File: config.mk
export PLATFORM = asap7
export DESIGN_NAME = mem_cp0_exception_unit_flat
export DESIGN_NICKNAME = d
export VERILOG_FILES = /design/src/rtl/mem_cp0_exception_unit_pkg.sv /design/src/rtl/mem_cp0_exception_unit_if.sv /design/src/rtl/mem_cp0_exception_unit_cp0_fwd_buffer.sv /design/src/rtl/mem_cp0_exception_unit.sv /design/src/flat_wrapper.sv
export SDC_FILE = /design/constraint.sdc
export NUM_CORES = 1
export LEC_CHECK = 0
export BUFFER_PORTS_ARGS = -buffer_cell BUFx3_ASAP7_75t_R
export CAP_MARGIN = 20
export CORE_AREA = 1 1 21.5 21.7
export CORNER = TC
export CTS_BUF_LIST = BUFx2_ASAP7_75t_R BUFx4_ASAP7_75t_R BUFx8_ASAP7_75t_R
export CTS_CLUSTER_SIZE = 12
export DETAILED_ROUTE_END_ITERATION = 8
export DIE_AREA = 0 0 22.5 22.7
export GPL_TIMING_DRIVEN = 0
export PLACE_DENSITY = 0.71
export SETUP_SLACK_MARGIN = 30.0
export SLEW_MARGIN = 20
export SYNTH_ARGS = -nofsm -noshare
export SYNTH_HDL_FRONTEND = slang
export SYNTH_SLANG_ARGS = --single-unit
File: constraint.sdc
# times in ps, capacitances in fF
create_clock -name clk -period 355 [get_ports clk]
set_input_delay 71 -clock clk [delete_from_list [all_inputs] [get_ports clk]]
set_output_delay 71 -clock clk [all_outputs]
set_load 1 [all_outputs]
File: src/rtl/mem_cp0_exception_unit_pkg.sv
// Shared CP0 constants, Status bit positions, FSM states and event kinds
// for the MEM-stage CP0 forwarding and exception unit.
package mem_cp0_exception_unit_pkg;

  localparam logic [4:0] CP0_STATUS = 5'd12;
  localparam logic [4:0] CP0_CAUSE  = 5'd13;
  localparam logic [4:0] CP0_EPC    = 5'd14;

  // MTC0 to Cause may only touch the software IP bits (9:8), IV (23) and WP (22)
  localparam logic [31:0] CAUSE_WR_MASK = 32'h00C0_0300;

  localparam logic [4:0] EXC_INT  = 5'd0;
  localparam logic [4:0] EXC_ADEL = 5'd4;
  localparam logic [4:0] EXC_ADES = 5'd5;
  localparam logic [4:0] EXC_SYS  = 5'd8;
  localparam logic [4:0] EXC_BP   = 5'd9;
  localparam logic [4:0] EXC_RI   = 5'd10;
  localparam logic [4:0] EXC_OV   = 5'd12;

  localparam int STATUS_IE    = 0;
  localparam int STATUS_EXL   = 1;
  localparam int STATUS_IM_LO = 8;
  localparam int STATUS_IM_HI = 15;

  typedef enum logic [1:0] {
    ST_IDLE     = 2'd0,
    ST_FLUSH    = 2'd1,
    ST_REDIRECT = 2'd2
  } exc_state_t;

  typedef enum logic [1:0] {
    EV_NONE = 2'd0,
    EV_EXC  = 2'd1,
    EV_INT  = 2'd2,
    EV_ERET = 2'd3
  } exc_event_t;

  function automatic logic [4:0] exc_code_of(input exc_event_t ev, input logic [4:0] code);
    return (ev == EV_EXC) ? code : EXC_INT;
  endfunction

endpackage

File: src/rtl/mem_cp0_exception_unit_if.sv
// Pipeline-side bundle of the CP0 exception unit: architectural CP0 values,
// MTC0 write port, MEM-stage events, interrupts and the flush/commit/redirect results.
interface mem_cp0_exception_unit_if #(
  parameter int DATA_WIDTH = 32,
  parameter int IRQ_LINES  = 6
);
  logic [DATA_WIDTH-1:0] cp0_status;
  logic [DATA_WIDTH-1:0] cp0_cause;
  logic [DATA_WIDTH-1:0] cp0_epc;
  logic                  wr_valid;
  logic [4:0]            wr_addr;
  logic [DATA_WIDTH-1:0] wr_data;
  logic                  mem_exc_valid;
  logic [4:0]            mem_exc_code;
  logic                  mem_eret;
  logic [DATA_WIDTH-1:0] mem_pc;
  logic [IRQ_LINES-1:0]  irq;

  logic [DATA_WIDTH-1:0] status_fwd;
  logic [DATA_WIDTH-1:0] cause_fwd;
  logic [DATA_WIDTH-1:0] epc_fwd;
  logic                  force_disable_mem;
  logic                  flush;
  logic                  commit_valid;
  logic [DATA_WIDTH-1:0] commit_epc;
  logic [DATA_WIDTH-1:0] commit_status;
  logic [DATA_WIDTH-1:0] commit_cause;
  logic                  redirect_valid;
  logic [DATA_WIDTH-1:0] redirect_pc;

  modport master (
    output cp0_status, cp0_cause, cp0_epc, wr_valid, wr_addr, wr_data,
           mem_exc_valid, mem_exc_code, mem_eret, mem_pc, irq,
    input  status_fwd, cause_fwd, epc_fwd, force_disable_mem, flush,
           commit_valid, commit_epc, commit_status, commit_cause,
           redirect_valid, redirect_pc
  );

  modport slave (
    input  cp0_status, cp0_cause, cp0_epc, wr_valid, wr_addr, wr_data,
           mem_exc_valid, mem_exc_code, mem_eret, mem_pc, irq,
    output status_fwd, cause_fwd, epc_fwd, force_disable_mem, flush,
           commit_valid, commit_epc, commit_status, commit_cause,
           redirect_valid, redirect_pc
  );
endinterface

File: src/rtl/mem_cp0_exception_unit_cp0_fwd_buffer.sv
// cp0_fwd_buffer: shift history of in-flight MTC0 writes and youngest-wins
// forwarding of Status, Cause (masked) and EPC.
module cp0_fwd_buffer
  import mem_cp0_exception_unit_pkg::*;
#(
  parameter int DATA_WIDTH = 32,
  parameter int FWD_DEPTH  = 2
) (
  input  logic                  clk,
  input  logic                  rst_n,
  input  logic                  wr_valid,
  input  logic [4:0]            wr_addr,
  input  logic [DATA_WIDTH-1:0] wr_data,
  input  logic [DATA_WIDTH-1:0] cp0_status,
  input  logic [DATA_WIDTH-1:0] cp0_cause,
  input  logic [DATA_WIDTH-1:0] cp0_epc,
  output logic [DATA_WIDTH-1:0] status_fwd,
  output logic [DATA_WIDTH-1:0] cause_fwd,
  output logic [DATA_WIDTH-1:0] epc_fwd
);

  localparam logic [DATA_WIDTH-1:0] CAUSE_MASK = DATA_WIDTH'(CAUSE_WR_MASK);

  logic [FWD_DEPTH-1:0]  valid_reg;
  logic [4:0]            addr_reg [FWD_DEPTH];
  logic [DATA_WIDTH-1:0] data_reg [FWD_DEPTH];

  logic [FWD_DEPTH-1:0]  hit_status;
  logic [FWD_DEPTH-1:0]  hit_cause;
  logic [FWD_DEPTH-1:0]  hit_epc;

  // Entry 0 is the youngest; an idle cycle shifts in a bubble.
  always_ff @(posedge clk) begin
    if (!rst_n) begin
      valid_reg <= '0;
      for (int i = 0; i < FWD_DEPTH; i++) begin
        addr_reg[i] <= '0;
        data_reg[i] <= '0;
      end
    end else begin
      valid_reg[0] <= wr_valid;
      addr_reg[0]  <= wr_addr;
      data_reg[0]  <= wr_data;
      for (int i = 1; i < FWD_DEPTH; i++) begin
        valid_reg[i] <= valid_reg[i-1];
        addr_reg[i]  <= addr_reg[i-1];
        data_reg[i]  <= data_reg[i-1];
      end
    end
  end

  generate
    for (genvar gi = 0; gi < FWD_DEPTH; gi++) begin : g_hit
      assign hit_status[gi] = valid_reg[gi] && (addr_reg[gi] == CP0_STATUS);
      assign hit_cause[gi]  = valid_reg[gi] && (addr_reg[gi] == CP0_CAUSE);
      assign hit_epc[gi]    = valid_reg[gi] && (addr_reg[gi] == CP0_EPC);
    end
  endgenerate

  // Walk oldest to youngest so later matches override earlier ones.
  always_comb begin
    status_fwd = cp0_status;
    cause_fwd  = cp0_cause;
    epc_fwd    = cp0_epc;
    for (int i = FWD_DEPTH - 1; i >= 0; i--) begin
      if (hit_status[i]) status_fwd = data_reg[i];
      if (hit_cause[i])  cause_fwd  = (cause_fwd & ~CAUSE_MASK) | (data_reg[i] & CAUSE_MASK);
      if (hit_epc[i])    epc_fwd    = data_reg[i];
    end
    if (wr_valid) begin
      if (wr_addr == CP0_STATUS) status_fwd = wr_data;
      if (wr_addr == CP0_CAUSE)  cause_fwd  = (cause_fwd & ~CAUSE_MASK) | (wr_data & CAUSE_MASK);
      if (wr_addr == CP0_EPC)    epc_fwd    = wr_data;
    end
  end

endmodule

File: src/rtl/mem_cp0_exception_unit.sv
// MEM-stage CP0 forwarding plus IDLE/FLUSH/REDIRECT exception sequencer.
// Hardware interrupts are only sequenced when CP0_INTERRUPT_EN is defined.
module mem_cp0_exception_unit
  import mem_cp0_exception_unit_pkg::*;
#(
  parameter int                    DATA_WIDTH = 32,
  parameter int                    FWD_DEPTH  = 2,
  parameter int                    IRQ_LINES  = 6,
  parameter logic [DATA_WIDTH-1:0] EXC_VECTOR = DATA_WIDTH'(32'hBFC0_0380)
) (
  input  logic                    clk,
  input  logic                    rst_n,
  mem_cp0_exception_unit_if.slave bus
);

  logic [DATA_WIDTH-1:0] status_fwd;
  logic [DATA_WIDTH-1:0] cause_fwd;
  logic [DATA_WIDTH-1:0] epc_fwd;

  cp0_fwd_buffer #(
    .DATA_WIDTH (DATA_WIDTH),
    .FWD_DEPTH  (FWD_DEPTH)
  ) u_fwd (
    .clk        (clk),
    .rst_n      (rst_n),
    .wr_valid   (bus.wr_valid),
    .wr_addr    (bus.wr_addr),
    .wr_data    (bus.wr_data),
    .cp0_status (bus.cp0_status),
    .cp0_cause  (bus.cp0_cause),
    .cp0_epc    (bus.cp0_epc),
    .status_fwd (status_fwd),
    .cause_fwd  (cause_fwd),
    .epc_fwd    (epc_fwd)
  );

  logic int_pending;

`ifdef CP0_INTERRUPT_EN
  logic [IRQ_LINES-1:0] irq_meta_reg;
  logic [IRQ_LINES-1:0] irq_sync_reg;
  logic [7:0]           hw_ip;

  always_ff @(posedge clk) begin
    if (!rst_n) begin
      irq_meta_reg <= '0;
      irq_sync_reg <= '0;
    end else begin
      irq_meta_reg <= bus.irq;
      irq_sync_reg <= irq_meta_reg;
    end
  end

  // Hardware lines land on IP2..IP7; IP1:IP0 are the software bits from Cause.
  assign hw_ip[1:0] = 2'b00;
  generate
    for (genvar gi = 0; gi < 6; gi++) begin : g_hw_ip
      if (gi < IRQ_LINES) begin : g_line
        assign hw_ip[gi+2] = irq_sync_reg[gi];
      end else begin : g_none
        assign hw_ip[gi+2] = 1'b0;
      end
    end
  endgenerate

  assign int_pending = status_fwd[STATUS_IE] && !status_fwd[STATUS_EXL] &&
                       (|((cause_fwd[15:8] | hw_ip) & status_fwd[STATUS_IM_HI:STATUS_IM_LO]));
`else
  logic unused_irq;
  assign unused_irq  = ^bus.irq;
  assign int_pending = 1'b0;
`endif

  exc_state_t            state_reg;
  exc_event_t            event_now;
  logic                  flush_reg;
  logic                  fdm_reg;
  logic                  commit_valid_reg;
  logic                  redirect_valid_reg;
  logic [DATA_WIDTH-1:0] commit_epc_reg;
  logic [DATA_WIDTH-1:0] commit_status_reg;
  logic [DATA_WIDTH-1:0] commit_cause_reg;
  logic [DATA_WIDTH-1:0] target_reg;
  logic [DATA_WIDTH-1:0] redirect_pc_reg;

  logic [DATA_WIDTH-1:0] cap_epc;
  logic [DATA_WIDTH-1:0] cap_status;
  logic [DATA_WIDTH-1:0] cap_cause;
  logic [DATA_WIDTH-1:0] cap_target;

  // Events are only seen in IDLE; anything arriving later belongs to flushed work.
  always_comb begin
    event_now = EV_NONE;
    if (state_reg == ST_IDLE) begin
      if (bus.mem_exc_valid) event_now = EV_EXC;
      else if (int_pending)  event_now = EV_INT;
      else if (bus.mem_eret) event_now = EV_ERET;
    end
  end

  always_comb begin
    cap_epc                = bus.mem_pc;
    cap_status             = status_fwd;
    cap_status[STATUS_EXL] = 1'b1;
    cap_cause              = cause_fwd;
    cap_cause[6:2]         = exc_code_of(event_now, bus.mem_exc_code);
    cap_target             = EXC_VECTOR;
    if (event_now == EV_ERET) begin
      cap_epc                = epc_fwd;
      cap_status             = status_fwd;
      cap_status[STATUS_EXL] = 1'b0;
      cap_cause              = cause_fwd;
      cap_target             = epc_fwd;
    end
  end

  always_ff @(posedge clk) begin
    if (!rst_n) begin
      state_reg          <= ST_IDLE;
      flush_reg          <= 1'b0;
      fdm_reg            <= 1'b0;
      commit_valid_reg   <= 1'b0;
      redirect_valid_reg <= 1'b0;
      commit_epc_reg     <= '0;
      commit_status_reg  <= '0;
      commit_cause_reg   <= '0;
      target_reg         <= '0;
      redirect_pc_reg    <= '0;
    end else begin
      flush_reg          <= 1'b0;
      fdm_reg            <= 1'b0;
      commit_valid_reg   <= 1'b0;
      redirect_valid_reg <= 1'b0;
      case (state_reg)
        ST_IDLE: begin
          if (event_now != EV_NONE) begin
            state_reg         <= ST_FLUSH;
            flush_reg         <= 1'b1;
            fdm_reg           <= 1'b1;
            commit_valid_reg  <= 1'b1;
            commit_epc_reg    <= cap_epc;
            commit_status_reg <= cap_status;
            commit_cause_reg  <= cap_cause;
            target_reg        <= cap_target;
          end
        end
        ST_FLUSH: begin
          state_reg          <= ST_REDIRECT;
          redirect_valid_reg <= 1'b1;
          redirect_pc_reg    <= target_reg;
        end
        ST_REDIRECT: state_reg <= ST_IDLE;
        default:     state_reg <= ST_IDLE;
      endcase
    end
  end

  assign bus.status_fwd        = status_fwd;
  assign bus.cause_fwd         = cause_fwd;
  assign bus.epc_fwd           = epc_fwd;
  assign bus.force_disable_mem = fdm_reg || (event_now != EV_NONE);
  assign bus.flush             = flush_reg;
  assign bus.commit_valid      = commit_valid_reg;
  assign bus.commit_epc        = commit_epc_reg;
  assign bus.commit_status     = commit_status_reg;
  assign bus.commit_cause      = commit_cause_reg;
  assign bus.redirect_valid    = redirect_valid_reg;
  assign bus.redirect_pc       = redirect_pc_reg;

endmodule

File: src/flat_wrapper.sv
// flat-port wrapper written by rule: the top's interface ports become plain ports
module mem_cp0_exception_unit_flat import mem_cp0_exception_unit_pkg::*;
#(
  parameter int                    DATA_WIDTH = 32,
  parameter int                    FWD_DEPTH  = 2,
  parameter int                    IRQ_LINES  = 6,
  parameter logic [DATA_WIDTH-1:0] EXC_VECTOR = DATA_WIDTH'(32'hBFC0_0380)
)
  (clk, rst_n, bus_cp0_status, bus_cp0_cause, bus_cp0_epc, bus_wr_valid, bus_wr_addr, bus_wr_data, bus_mem_exc_valid, bus_mem_exc_code, bus_mem_eret, bus_mem_pc, bus_irq, bus_status_fwd, bus_cause_fwd, bus_epc_fwd, bus_force_disable_mem, bus_flush, bus_commit_valid, bus_commit_epc, bus_commit_status, bus_commit_cause, bus_redirect_valid, bus_redirect_pc);
  mem_cp0_exception_unit_if #(.DATA_WIDTH(DATA_WIDTH), .IRQ_LINES(IRQ_LINES)) bus_i ();
  input  logic clk;
  input  logic rst_n;
  input wire logic [$bits(bus_i.cp0_status)-1:0] bus_cp0_status;
  input wire logic [$bits(bus_i.cp0_cause)-1:0] bus_cp0_cause;
  input wire logic [$bits(bus_i.cp0_epc)-1:0] bus_cp0_epc;
  input wire logic [$bits(bus_i.wr_valid)-1:0] bus_wr_valid;
  input wire logic [$bits(bus_i.wr_addr)-1:0] bus_wr_addr;
  input wire logic [$bits(bus_i.wr_data)-1:0] bus_wr_data;
  input wire logic [$bits(bus_i.mem_exc_valid)-1:0] bus_mem_exc_valid;
  input wire logic [$bits(bus_i.mem_exc_code)-1:0] bus_mem_exc_code;
  input wire logic [$bits(bus_i.mem_eret)-1:0] bus_mem_eret;
  input wire logic [$bits(bus_i.mem_pc)-1:0] bus_mem_pc;
  input wire logic [$bits(bus_i.irq)-1:0] bus_irq;
  output wire logic [$bits(bus_i.status_fwd)-1:0] bus_status_fwd;
  output wire logic [$bits(bus_i.cause_fwd)-1:0] bus_cause_fwd;
  output wire logic [$bits(bus_i.epc_fwd)-1:0] bus_epc_fwd;
  output wire logic [$bits(bus_i.force_disable_mem)-1:0] bus_force_disable_mem;
  output wire logic [$bits(bus_i.flush)-1:0] bus_flush;
  output wire logic [$bits(bus_i.commit_valid)-1:0] bus_commit_valid;
  output wire logic [$bits(bus_i.commit_epc)-1:0] bus_commit_epc;
  output wire logic [$bits(bus_i.commit_status)-1:0] bus_commit_status;
  output wire logic [$bits(bus_i.commit_cause)-1:0] bus_commit_cause;
  output wire logic [$bits(bus_i.redirect_valid)-1:0] bus_redirect_valid;
  output wire logic [$bits(bus_i.redirect_pc)-1:0] bus_redirect_pc;
  assign bus_i.cp0_status = bus_cp0_status;
  assign bus_i.cp0_cause = bus_cp0_cause;
  assign bus_i.cp0_epc = bus_cp0_epc;
  assign bus_i.wr_valid = bus_wr_valid;
  assign bus_i.wr_addr = bus_wr_addr;
  assign bus_i.wr_data = bus_wr_data;
  assign bus_i.mem_exc_valid = bus_mem_exc_valid;
  assign bus_i.mem_exc_code = bus_mem_exc_code;
  assign bus_i.mem_eret = bus_mem_eret;
  assign bus_i.mem_pc = bus_mem_pc;
  assign bus_i.irq = bus_irq;
  assign bus_status_fwd = bus_i.status_fwd;
  assign bus_cause_fwd = bus_i.cause_fwd;
  assign bus_epc_fwd = bus_i.epc_fwd;
  assign bus_force_disable_mem = bus_i.force_disable_mem;
  assign bus_flush = bus_i.flush;
  assign bus_commit_valid = bus_i.commit_valid;
  assign bus_commit_epc = bus_i.commit_epc;
  assign bus_commit_status = bus_i.commit_status;
  assign bus_commit_cause = bus_i.commit_cause;
  assign bus_redirect_valid = bus_i.redirect_valid;
  assign bus_redirect_pc = bus_i.redirect_pc;
  mem_cp0_exception_unit #(.DATA_WIDTH(DATA_WIDTH), .FWD_DEPTH(FWD_DEPTH), .IRQ_LINES(IRQ_LINES), .EXC_VECTOR(EXC_VECTOR)) u_core (.clk(clk), .rst_n(rst_n), .bus(bus_i));
endmodule
==> flow_summary.yaml, run 1 <==
synth:
  synth_seq_cells: 240
  ys_types: 29
  synth_nets: 1648
  postSynthAreaPerCell_um2: 0.127
  ys.warnings.count: 1
  netlist_instances: 1467
  netlist_area_um2: 187
  yosysSeqAreaShare_pct: 37.4
sta:
  setup_slack_ps: -119
  setup_viol: 69
  grt_setup_unrepaired: "yes"
  slew_headroom_pct: 70.7
  fmax_mhz: 2110
  hold_viol: 0
  finClkSkew_ps: 8.01
  worst_pin_slew_ps: 93.7
  period_needed_ps: 474
  slew_viol_final: 0
  whs_ps: 7.74
  final.period_utilization_pct: 133
die:
  dieWidth_um: 22.5
  initial_utilization_pct: 44.5
  ios: 409
  die_area_um2: 511
  dieHeight_um: 22.7
  core_area_um2: 420
  num_rows: 76
worst_setup_path:
  reg2reg_slack_ps: 36
  critPathMaxFanout: 10
  crit_chain: "OR2x2, OR5x2, BUFx6f, BUFx12f, NOR2x2, OA31x2, AO21x1, BUFx3"
  critical_path_arrival_ps: 403
  cp-end-kind: "output port"
  path_depth: 8
  path_delay_family: "simple AND/OR/NAND/NOR gates"
  path_buf_inv: 3
  start_kind: "flip-flop"
  timing_worst_setup_path_type: "reg2out"
  slowest_stage: "OR5x2"
  critPathRequiredTime_ps: 284
  slowest_delay_ps: 66
  r2r_cells: 7
drt:
  num_vias: 16600
  antenna_left: 0
  drt_wl_total_um: 6340
  drc: 0
  drtIter0Drc: 359
  wl_per_cell_um: 2.87
  via_per_inst: 7.50
  first_pass_iters: 4
place:
  hpwl_um: 4910
  place_ws_ps: -47.9
  gp_congestion: 0.636
  portBuffers: 402
grt:
  grt_max_degree: 15
  grt_pass1_wl_um: 8980
  grt_overflow_total: 0
  grt_pass1_vias: 15100
  track_usage_pct: 14.4
clock_tree:
  cts_buffer_depth: 3
  clk_latency_ps: 105
  clk_pin_slew_ps: 15
  tritoncts: "done"
  cts.sinks: 240
  cts_buffers: 30
  cts_htree_levels: 1
  root_buffer: "BUFx4"
power:
  p_leak_uw: 0.244
  vdd_drop_max_mv: 2.88
  p_int_uw: 1610
  power.switching_uw: 569
  p_clk_share_pct: 31.9
  p_per_area_nw_per_um2: 8660
  swShare_pct: 26.2
  pwr-share-comb_pct: 25.9
  fin_total_pwr_uw: 2170
  power_frac_seq_pct: 42.2
min_path:
  hp-class: "in2reg"
  whs_path_depth: 3
layout:
  nets: 2221
  utilization_pct: 59.8
  largest_reg_flops: 64
  antenna_cells: 0
  layout_commonest_cell: "BUFx3"
  fillers: 2222
  drive_above_1_share_pct: 61.9
  most-common-layout-cells: "BUFx3 (448), DFFHQNx1 (240), BUFx2 (216), INVx1 (193), OA21x2 (144)"
  syn2layout_area_growth_pct: 34.3
outcome:
  violations: "negative setup slack"
  status: "finished with violations"
job:
  max-cap-violations: 0
## worst min-delay path: stages
cell and delay (ps):
BUFx2 15, BUFx3 18, AND2x2 20
## metal layers
layer	track usage [%]	vias up	routed length [um]
M5	5.31	4	389
M3	28.5	1416	2940
M4	4.37	360	807
M7	0.155	-	8
M1	-	6120	-
M2	32.3	8686	2200
M6	0	4	0
## power by group through the flow
| stage | registers [uW] | logic (uW) | clock network, uW |
|---|---|---|---|
| 4_1_cts | 917 | 551 | 695 |
| 3_3_place_gp | 941 | 512 | 0 |
| 2_1_floorplan | 937 | 312 | 0 |
| 5_1_grt | 919 | 586 | 722 |
| 6_report | 918 | 563 | 694 |
| 3_5_place_dp | 941 | 515 | 0 |
## cells in the mapped netlist
cell type / count / area, um2
DFFHQNx1: 240 / 70.0
INVx1: 195 / 8.53
BUFx2: 175 / 12.8
OA21x2: 144 / 14.7
AND2x2: 139 / 12.2
NOR2x1: 75 / 6.56
OA211x2: 75 / 8.75
AO21x1: 61 / 5.34
OA31x2: 60 / 13.1
NAND2x1: 56 / 4.90
AO221x1: 51 / 7.44
AND3x1: 38 / 3.32
AOI21x1: 35 / 4.08
AO22x2: 28 / 4.08
OR3x1: 24 / 2.10
AO22x1: 12 / 1.57
AO32x1: 12 / 1.40
AO33x2: 8 / 1.17
AO21x2: 7 / 0.714
AND5x1: 6 / 0.700
AO222x2: 5 / 0.875
BUFx3: 5 / 0.437
BUFx6f: 4 / 0.583
OR2x2: 3 / 0.262
OR5x1: 3 / 0.350
BUFx12f: 2 / 0.525
OR5x2: 2 / 0.262
AND4x1: 1 / 0.102
OAI21x1: 1 / 0.117
## cell type report
type | count | area [um2] | area share (%)
well taps | 152 | 4.43 | 1.77
plain buffers | 186 | 16.0 | 6.36
repair buffers | 541 | 48.8 | 19.4
inverters | 195 | 8.56 | 3.41
clock buffers | 48 | 7.46 | 2.97
multi-input cells | 846 | 95.6 | 38.1
clock inverters | 4 | 0.292 | 0.116
flip-flops and latches | 240 | 70.0 | 27.9
## logic make-up (layout without fill, tap and decap cells)
logic type / count (synthesis) / after routing / share of synthesized area [%]
AND/OR/NAND/NOR: 347 / 347 / 16.4
AO/OA/AOI/OAI: 499 / 499 / 33.9
flip-flops: 240 / 240 / 37.4
buffers and inverters: 381 / 974 / 12.2
## per-stage QoR
stage	area (um2)	TNS, ps	std cells
after floorplan	187	0	1467
after global placement	227	-2083	2021
after detailed placement	227	-2103	2021
after CTS	246	-7059	2167
after global routing	251	-8393	2212
final	251	-7456	2212
## path summary, 6_finish.rpt
kind / start / end
min reg2reg: u_core.bus.commit_epc[27]$_SDFFE_PN0P_ / u_core.bus.commit_epc[27]$_SDFFE_PN0P_
min: bus_wr_data[3] / u_core.u_fwd.data_reg[0][3]$_SDFF_PN0_
max reg2reg: u_core.u_fwd.addr_reg[0][8]$_SDFF_PN0_ / u_core.target_reg[22]$_SDFFE_PN0P_
max: u_core.u_fwd.addr_reg[0][8]$_SDFF_PN0_ / bus_epc_fwd[12]
## what timing repair did
action	CTS	global route
gates resized for setup	120	41
hold buffers	61	31
pin swaps	80	27
setup buffers	29	13
hold endpoints to repair	61	31
gates cloned	4	1
setup endpoints to repair	69	109
(Power assumes the default switching activity.)
==> run 2: changes to the inputs <==
--- a/config.mk
+++ b/config.mk
@@ -5,17 +5,18 @@
 export SDC_FILE = /design/constraint.sdc
 export NUM_CORES = 1
 export LEC_CHECK = 0
+export ABC_AREA = 1
 export BUFFER_PORTS_ARGS = -buffer_cell BUFx3_ASAP7_75t_R
 export CAP_MARGIN = 20
-export CORE_AREA = 1 1 21.5 21.7
+export CORE_AREA = 1 1 21.6 21.8
 export CORNER = TC
 export CTS_BUF_LIST = BUFx2_ASAP7_75t_R BUFx4_ASAP7_75t_R BUFx8_ASAP7_75t_R
 export CTS_CLUSTER_SIZE = 12
 export DETAILED_ROUTE_END_ITERATION = 8
-export DIE_AREA = 0 0 22.5 22.7
+export DIE_AREA = 0 0 22.6 22.8
 export GPL_TIMING_DRIVEN = 0
 export PLACE_DENSITY = 0.71
-export SETUP_SLACK_MARGIN = 30.0
+export SKIP_CTS_REPAIR_TIMING = 1
 export SLEW_MARGIN = 20
 export SYNTH_ARGS = -nofsm -noshare
 export SYNTH_HDL_FRONTEND = slang
==> run 2 against run 1 <==
- the flow still finishes with violations (negative setup slack)
- worst hold slack worse by 1.4 ps
- largest power group unchanged
- synthesized area is 0.98% higher
- final area is 1.0% lower
- final cell count is 4.3% higher
- first-iteration DRC count is 44% lower
- critical path type unchanged
- combinational power is 3% lower
==> flow_summary.yaml, run 2 <==
outcome:
  status: "finished with violations"
  violations: "negative setup slack"
drt:
  top_layer_used: "M6"
  drc: 0
  wl_m3_um: 2720
  first_pass_iters: 4
  wl_per_cell_um: 2.50
  wl_m4_um: 681
  routedLengthm2_um: 2110
  antenna_left: 0
  via_per_inst: 6.89
  drt_wl_total_um: 5770
  num_vias: 15900
  drtIter0Drc: 201
clock_tree:
  root_buffer: "BUFx4"
  clk_latency_ps: 104
  cts.sinks: 240
  cts_buffers: 30
  cts_htree_levels: 1
  cts_buffer_depth: 3
  tritoncts: "done"
  clk_pin_slew_ps: 16
synth:
  postSynthAreaPerCell_um2: 0.120
  synth_nets: 1749
  synth_top_area_share_pct: 37.1
  synthTopCellsByArea: "DFFHQNx1 (37%), AOI21x1 (9.0%), INVx1 (6.3%)"
  synth_seq_cells: 240
  yosysSeqAreaShare_pct: 37.1
  netlist_area_um2: 189
  synth_flop_cell: "DFFHQNx1"
  yosysTopAreaCell: "DFFHQNx1"
  synth_common_cells: "INVx1 (271), DFFHQNx1 (240), AOI21x1 (145)"
  ys.warnings.count: 1
  ys_types: 30
  netlist_instances: 1568
  async_flop_share_pct: 0
  synth.most_common_cell: "INVx1"
layout:
  syn2layout_area_growth_pct: 31.7
  utilization_pct: 58.9
  largest_reg_flops: 64
  most-common-layout-cells: "BUFx3 (450), INVx1 (271), DFFHQNx1 (240), BUFx2 (225), AOI21x1 (145)"
  layout_commonest_cell: "BUFx3"
  finalNonFillerCells: 2307
  drive_above_1_share_pct: 46.2
  fillers: 2329
  antenna_cells: 0
  nets: 2316
sta:
  period_needed_ps: 463
  hold_viol: 0
  slew_headroom_pct: 70.4
  worst_pin_slew_ps: 94.6
  setup_slack_ps: -108
  grt_setup_unrepaired: "yes"
  setup_tns_ps: -6418
  finClkSkew_ps: 8.51
  setup_viol: 68
  final.period_utilization_pct: 131
  slew_viol_final: 0
  fmax_mhz: 2160
worst_setup_path:
  timing_worst_setup_path_type: "reg2out"
  critical_path_arrival_ps: 392
  start_kind: "flip-flop"
  slowest_stage: "DFFHQNx1"
  critPathMaxFanout: 7
  slowest_delay_ps: 66
  critPathRequiredTime_ps: 284
  crit_chain: "NOR3x1, NAND2x1, NOR2x2, INVx3, BUFx6f, AND3x1, OAI22x1, INVx1, BUFx2, BUFx3"
  cp-end-kind: "output port"
power:
  power.switching_uw: 602
  p_clk_share_pct: 32.5
  p_leak_uw: 0.236
  power_frac_seq_pct: 42.4
  vdd_drop_max_mv: 3.08
  p_per_area_nw_per_um2: 8740
  pwr-share-comb_pct: 25.1
  p_int_uw: 1570
  swShare_pct: 27.7
die:
  core_area_um2: 422
  num_rows: 76
  dieWidth_um: 22.6
  initial_utilization_pct: 44.7
  dieHeight_um: 22.8
  die_area_um2: 515
  ios: 409
place:
  hpwl_um: 4580
  portBuffers: 400
  gp_congestion: 0.587
  dp_cells: 2120
grt:
  grt_pass1_wl_um: 8170
  grt_max_degree: 15
  grt_overflow_total: 0
  track_usage_pct: 12.7
  grt_pass1_vias: 14200
min_path:
  hp-class: "in2reg"
job:
  max-cap-violations: 0
==> run 2: changes by cell type after synthesis, moves of 43 or more <==
cell and change:
AND2x2 -67, AO21x1 +43, AO221x1 -51, AOI21x1 +110, INVx1 +76, NAND2x1 +45
OA211x2 -43, OA21x2 -48, OA31x2 -60, OAI21x1 +82
==> run 2: cell type report <==
| cell class | count | area (um2) | area share, % |
|---|---|---|---|
| well taps | 152 | 4.43 | 1.78 |
| clock buffers | 48 | 7.67 | 3.09 |
| plain buffers | 154 | 13.8 | 5.56 |
| flip-flops and latches | 240 | 70.0 | 28.2 |
| clock inverters | 4 | 0.262 | 0.106 |
| multi-input cells | 877 | 92.3 | 37.1 |
| repair buffers | 555 | 47.8 | 19.2 |
| inverters | 277 | 12.2 | 4.92 |
==> run 2: logic make-up after synthesis <==
family,Yosys count,share of synthesized area [%]
AND/OR/NAND/NOR,353,17.7
AO/OA/AOI/OAI,524,31.0
buffers and inverters,451,14.2
flip-flops,240,37.1
==> run 2: power by group through the flow <==
stage,Combinational (uW),Sequential (uW),Clock (uW)
final,544,921,706
after global routing,570,924,738
after CTS,515,922,709
after detailed placement,513,946,0
after global placement,510,945,0
after floorplan,315,941,0
==> run 2: worst max-delay path: cells and delay by family, from the launching register on <==
kind	cells	cell delay, ps
flops	1	66
buf+inv	5	93
compound gates	1	20
simple gates	4	107
==> run 2: through the flow <==
step                hold slack (ps)  setup slack [ps]  total power [uW]  cell area, um2
floorplan                      55.4              18.1              1260             189
global placement               56.5             -50.8              1460             228
detailed placement             58.3             -52.2              1460             228
CTS                           -18.3              -150              2150             236
global route                 0.0667              -126              2230             248
finish                         6.29              -108              2170             248
==> run 2: final timing paths <==
kind | endpoint | slack (ps) | cells after the start | startpoint
hold reg to reg | u_core.u_fwd.data_reg[0][33]$_SDFF_PN0_ | 52 | 1 | u_core.u_fwd.data_reg[0][1]$_SDFF_PN0_
hold / removal | u_core.u_fwd.data_reg[0][16]$_SDFF_PN0_ | 6 | 3 | bus_wr_data[16]
setup / recovery | bus_status_fwd[23] | -108 | 10 | u_core.u_fwd.addr_reg[0][3]$_SDFF_PN0_
setup reg to reg | u_core.target_reg[21]$_SDFFE_PN0P_ | 53 | 8 | u_core.state_reg[1]$_SDFFE_PN0P_
==> run 2: layer usage <==
| layer | up-vias | track usage [%] |
|---|---|---|
| M7 | - | 0 |
| M6 | 0 | 0 |
| M5 | 2 | 3.49 |
| M4 | 253 | 4.35 |
| M3 | 1054 | 25.6 |
| M2 | 8496 | 28.6 |
| M1 | 6099 | - |
==> run 3: changes to the inputs <==
--- a/config.mk
+++ b/config.mk
@@ -8,16 +8,17 @@
 export ABC_AREA = 1
 export BUFFER_PORTS_ARGS = -buffer_cell BUFx3_ASAP7_75t_R
 export CAP_MARGIN = 20
-export CORE_AREA = 1 1 21.6 21.8
+export CORE_AREA = 1 1 20.6 20.8
 export CORNER = TC
 export CTS_BUF_LIST = BUFx2_ASAP7_75t_R BUFx4_ASAP7_75t_R BUFx8_ASAP7_75t_R
 export CTS_CLUSTER_SIZE = 12
 export DETAILED_ROUTE_END_ITERATION = 8
-export DIE_AREA = 0 0 22.6 22.8
+export DIE_AREA = 0 0 21.6 21.8
 export GPL_TIMING_DRIVEN = 0
-export PLACE_DENSITY = 0.71
+export PLACE_DENSITY = 0.77
 export SKIP_CTS_REPAIR_TIMING = 1
 export SLEW_MARGIN = 20
 export SYNTH_ARGS = -nofsm -noshare
 export SYNTH_HDL_FRONTEND = slang
 export SYNTH_SLANG_ARGS = --single-unit
+export TNS_END_PERCENT = 10
==> run 3 against run 2 <==
- the flow still finishes with violations (negative setup slack)
- worst setup slack worse by 0.55 ps
- maximum frequency down 0.12%
- sequential power about the same
- final area down 1.7%
- worst hold slack better by 0.42 ps
- sequential cell count unchanged
- non-clock buffer count down 37
- global-route usage up 0.71 points
- utilization up 4.6 points
- power down 2.2%
- wire length down 4.2%
- die area down 8.6%
- critical endpoint is now bus_status_fwd[29]
==> flow_summary.yaml, run 3 (synthesis gave the netlist of run 2 again) <==
die:
  dieWidth_um: 21.6
  dieHeight_um: 21.8
  die_area_um2: 471
  num_rows: 73
  core_area_um2: 385
  initial_utilization_pct: 49.0
  ios: 409
sta:
  slew_viol_final: 0
  whs_ps: 6.71
  worst_pin_slew_ps: 95.0
  slew_headroom_pct: 70.3
  setup_viol: 69
  fmax_mhz: 2160
  setup_tns_ps: -6249
  final.period_utilization_pct: 131
  setup_slack_ps: -109
  hold_viol: 0
  grt_setup_unrepaired: "yes"
  finClkSkew_ps: 7.62
  period_needed_ps: 464
grt:
  grt_pass1_vias: 14300
  grt_pass1_wl_um: 7910
  track_usage_pct: 13.4
  grt_max_degree: 14
  grt_overflow_total: 0
clock_tree:
  clk_latency_ps: 102
  root_buffer: "BUFx4"
  tritoncts: "done"
  cts_buffers: 29
  cts_buffer_depth: 3
  cts_htree_levels: 1
  cts.sinks: 240
  clk_pin_slew_ps: 17
job:
  max-cap-violations: 0
min_path:
  whs_path_depth: 3
  whs_endpoint: "u_core.bus.commit_cause[11]$_SDFFE_PN0P_"
  hp-start: "bus_cp0_cause[11]"
  hp-class: "in2reg"
worst_setup_path:
  worstReg2RegEnd: "u_core.target_reg[8]$_SDFFE_PN0P_"
  r2r_cells: 10
  worstReg2RegStart: "u_core.u_fwd.addr_reg[0][2]$_SDFF_PN0_"
  reg2reg_slack_ps: 52
  critPathRequiredTime_ps: 284
  timing_worst_setup_path_type: "reg2out"
  critical_path_arrival_ps: 393
  start_kind: "flip-flop"
  cp-end-kind: "output port"
  cp-startpoint: "u_core.u_fwd.addr_reg[0][2]$_SDFF_PN0_"
  critPathMaxFanout: 10
drt:
  drc: 0
  drtIter0Drc: 225
  via_per_inst: 6.94
  wl_per_cell_um: 2.44
  drt_wl_total_um: 5530
  num_vias: 15700
  first_pass_iters: 4
  antenna_left: 0
layout:
  most-common-layout-cells: "BUFx3 (434), INVx1 (271), DFFHQNx1 (239), BUFx2 (212), AOI21x1 (145)"
  drive_above_1_share_pct: 45.2
  antenna_cells: 0
  syn2layout_area_growth_pct: 29.5
  nets: 2278
  utilization_pct: 63.4
  finalNonFillerCells: 2265
  layout_commonest_cell: "BUFx3"
  largest_reg_flops: 64
place:
  portBuffers: 400
  gp_congestion: 0.594
  dp_cells: 2114
  place_ws_ps: -46.3
  hpwl_um: 4430
outcome:
  status: "finished with violations"
  violations: "negative setup slack"
power:
  p_leak_uw: 0.230
  vdd_drop_max_mv: 3.15
  p_per_area_nw_per_um2: 8690
==> run 3: cell types whose count changed in the layout (fill, tap and decap cells not counted), sizes merged <==
cell  change
INV       +2
BUF      -38
==> run 3: worst max-delay path, stage by stage (launching register included) <==
cell and delay [ps]:
DFFHQNx1 65, NOR3x1 23, NAND2x1 27, NOR2x2 24, INVx3 18, BUFx3 34, OAI21x1 17, OAI22x1 25
INVx1 13, BUFx2 20, BUFx3 17
==> run 3: metrics by stage <==
step	area (um2)	power [uW]
after floorplan	189	1260
after global placement	228	1450
after detailed placement	228	1460
after CTS	235	2100
after global routing	244	2180
final	244	2120
==> run 3: power breakdown <==
group / total [uW] / leakage (uW) / internal (uW) / switching (uW)
logic: 535 / 0.166 / 270 / 265
registers: 921 / 0.0542 / 885 / 36.4
clock network: 668 / 0.00966 / 374 / 294
total: 2120 / 0.230 / 1530 / 595
==> run 3: how the worst max path moves through the flow <==
stage,end,slack (ps),depth (start not counted)
global placement,bus_status_fwd[31],-44,11
detailed placement,bus_status_fwd[31],-46,11
CTS,bus_status_fwd[31],-143,11
global route,bus_status_fwd[29],-126,10
floorplan,bus_status_fwd[10],18,10
finish,bus_status_fwd[29],-109,10
==> run 3: area by class of cell <==
class / instances / area [um2]
well taps: 146 / 4.26
repair buffers: 498 / 43.0
multi-input cells: 877 / 92.0
plain buffers: 174 / 15.4
clock inverters: 6 / 0.365
inverters: 277 / 12.2
clock buffers: 47 / 7.09
fillers: 2073 / 141
flip-flops and latches: 240 / 70.0
==> run 3: routing by layer <==
layer  global-route usage (%)  wire length [um]  vias up
M7                      0.119                 5        -
M6                          0                 0        2
M5                       3.46               216        4
M4                       4.64               699      248
M3                       27.5              2680     1117
M2                       29.9              1920     8326
M1                          -                 -     6026
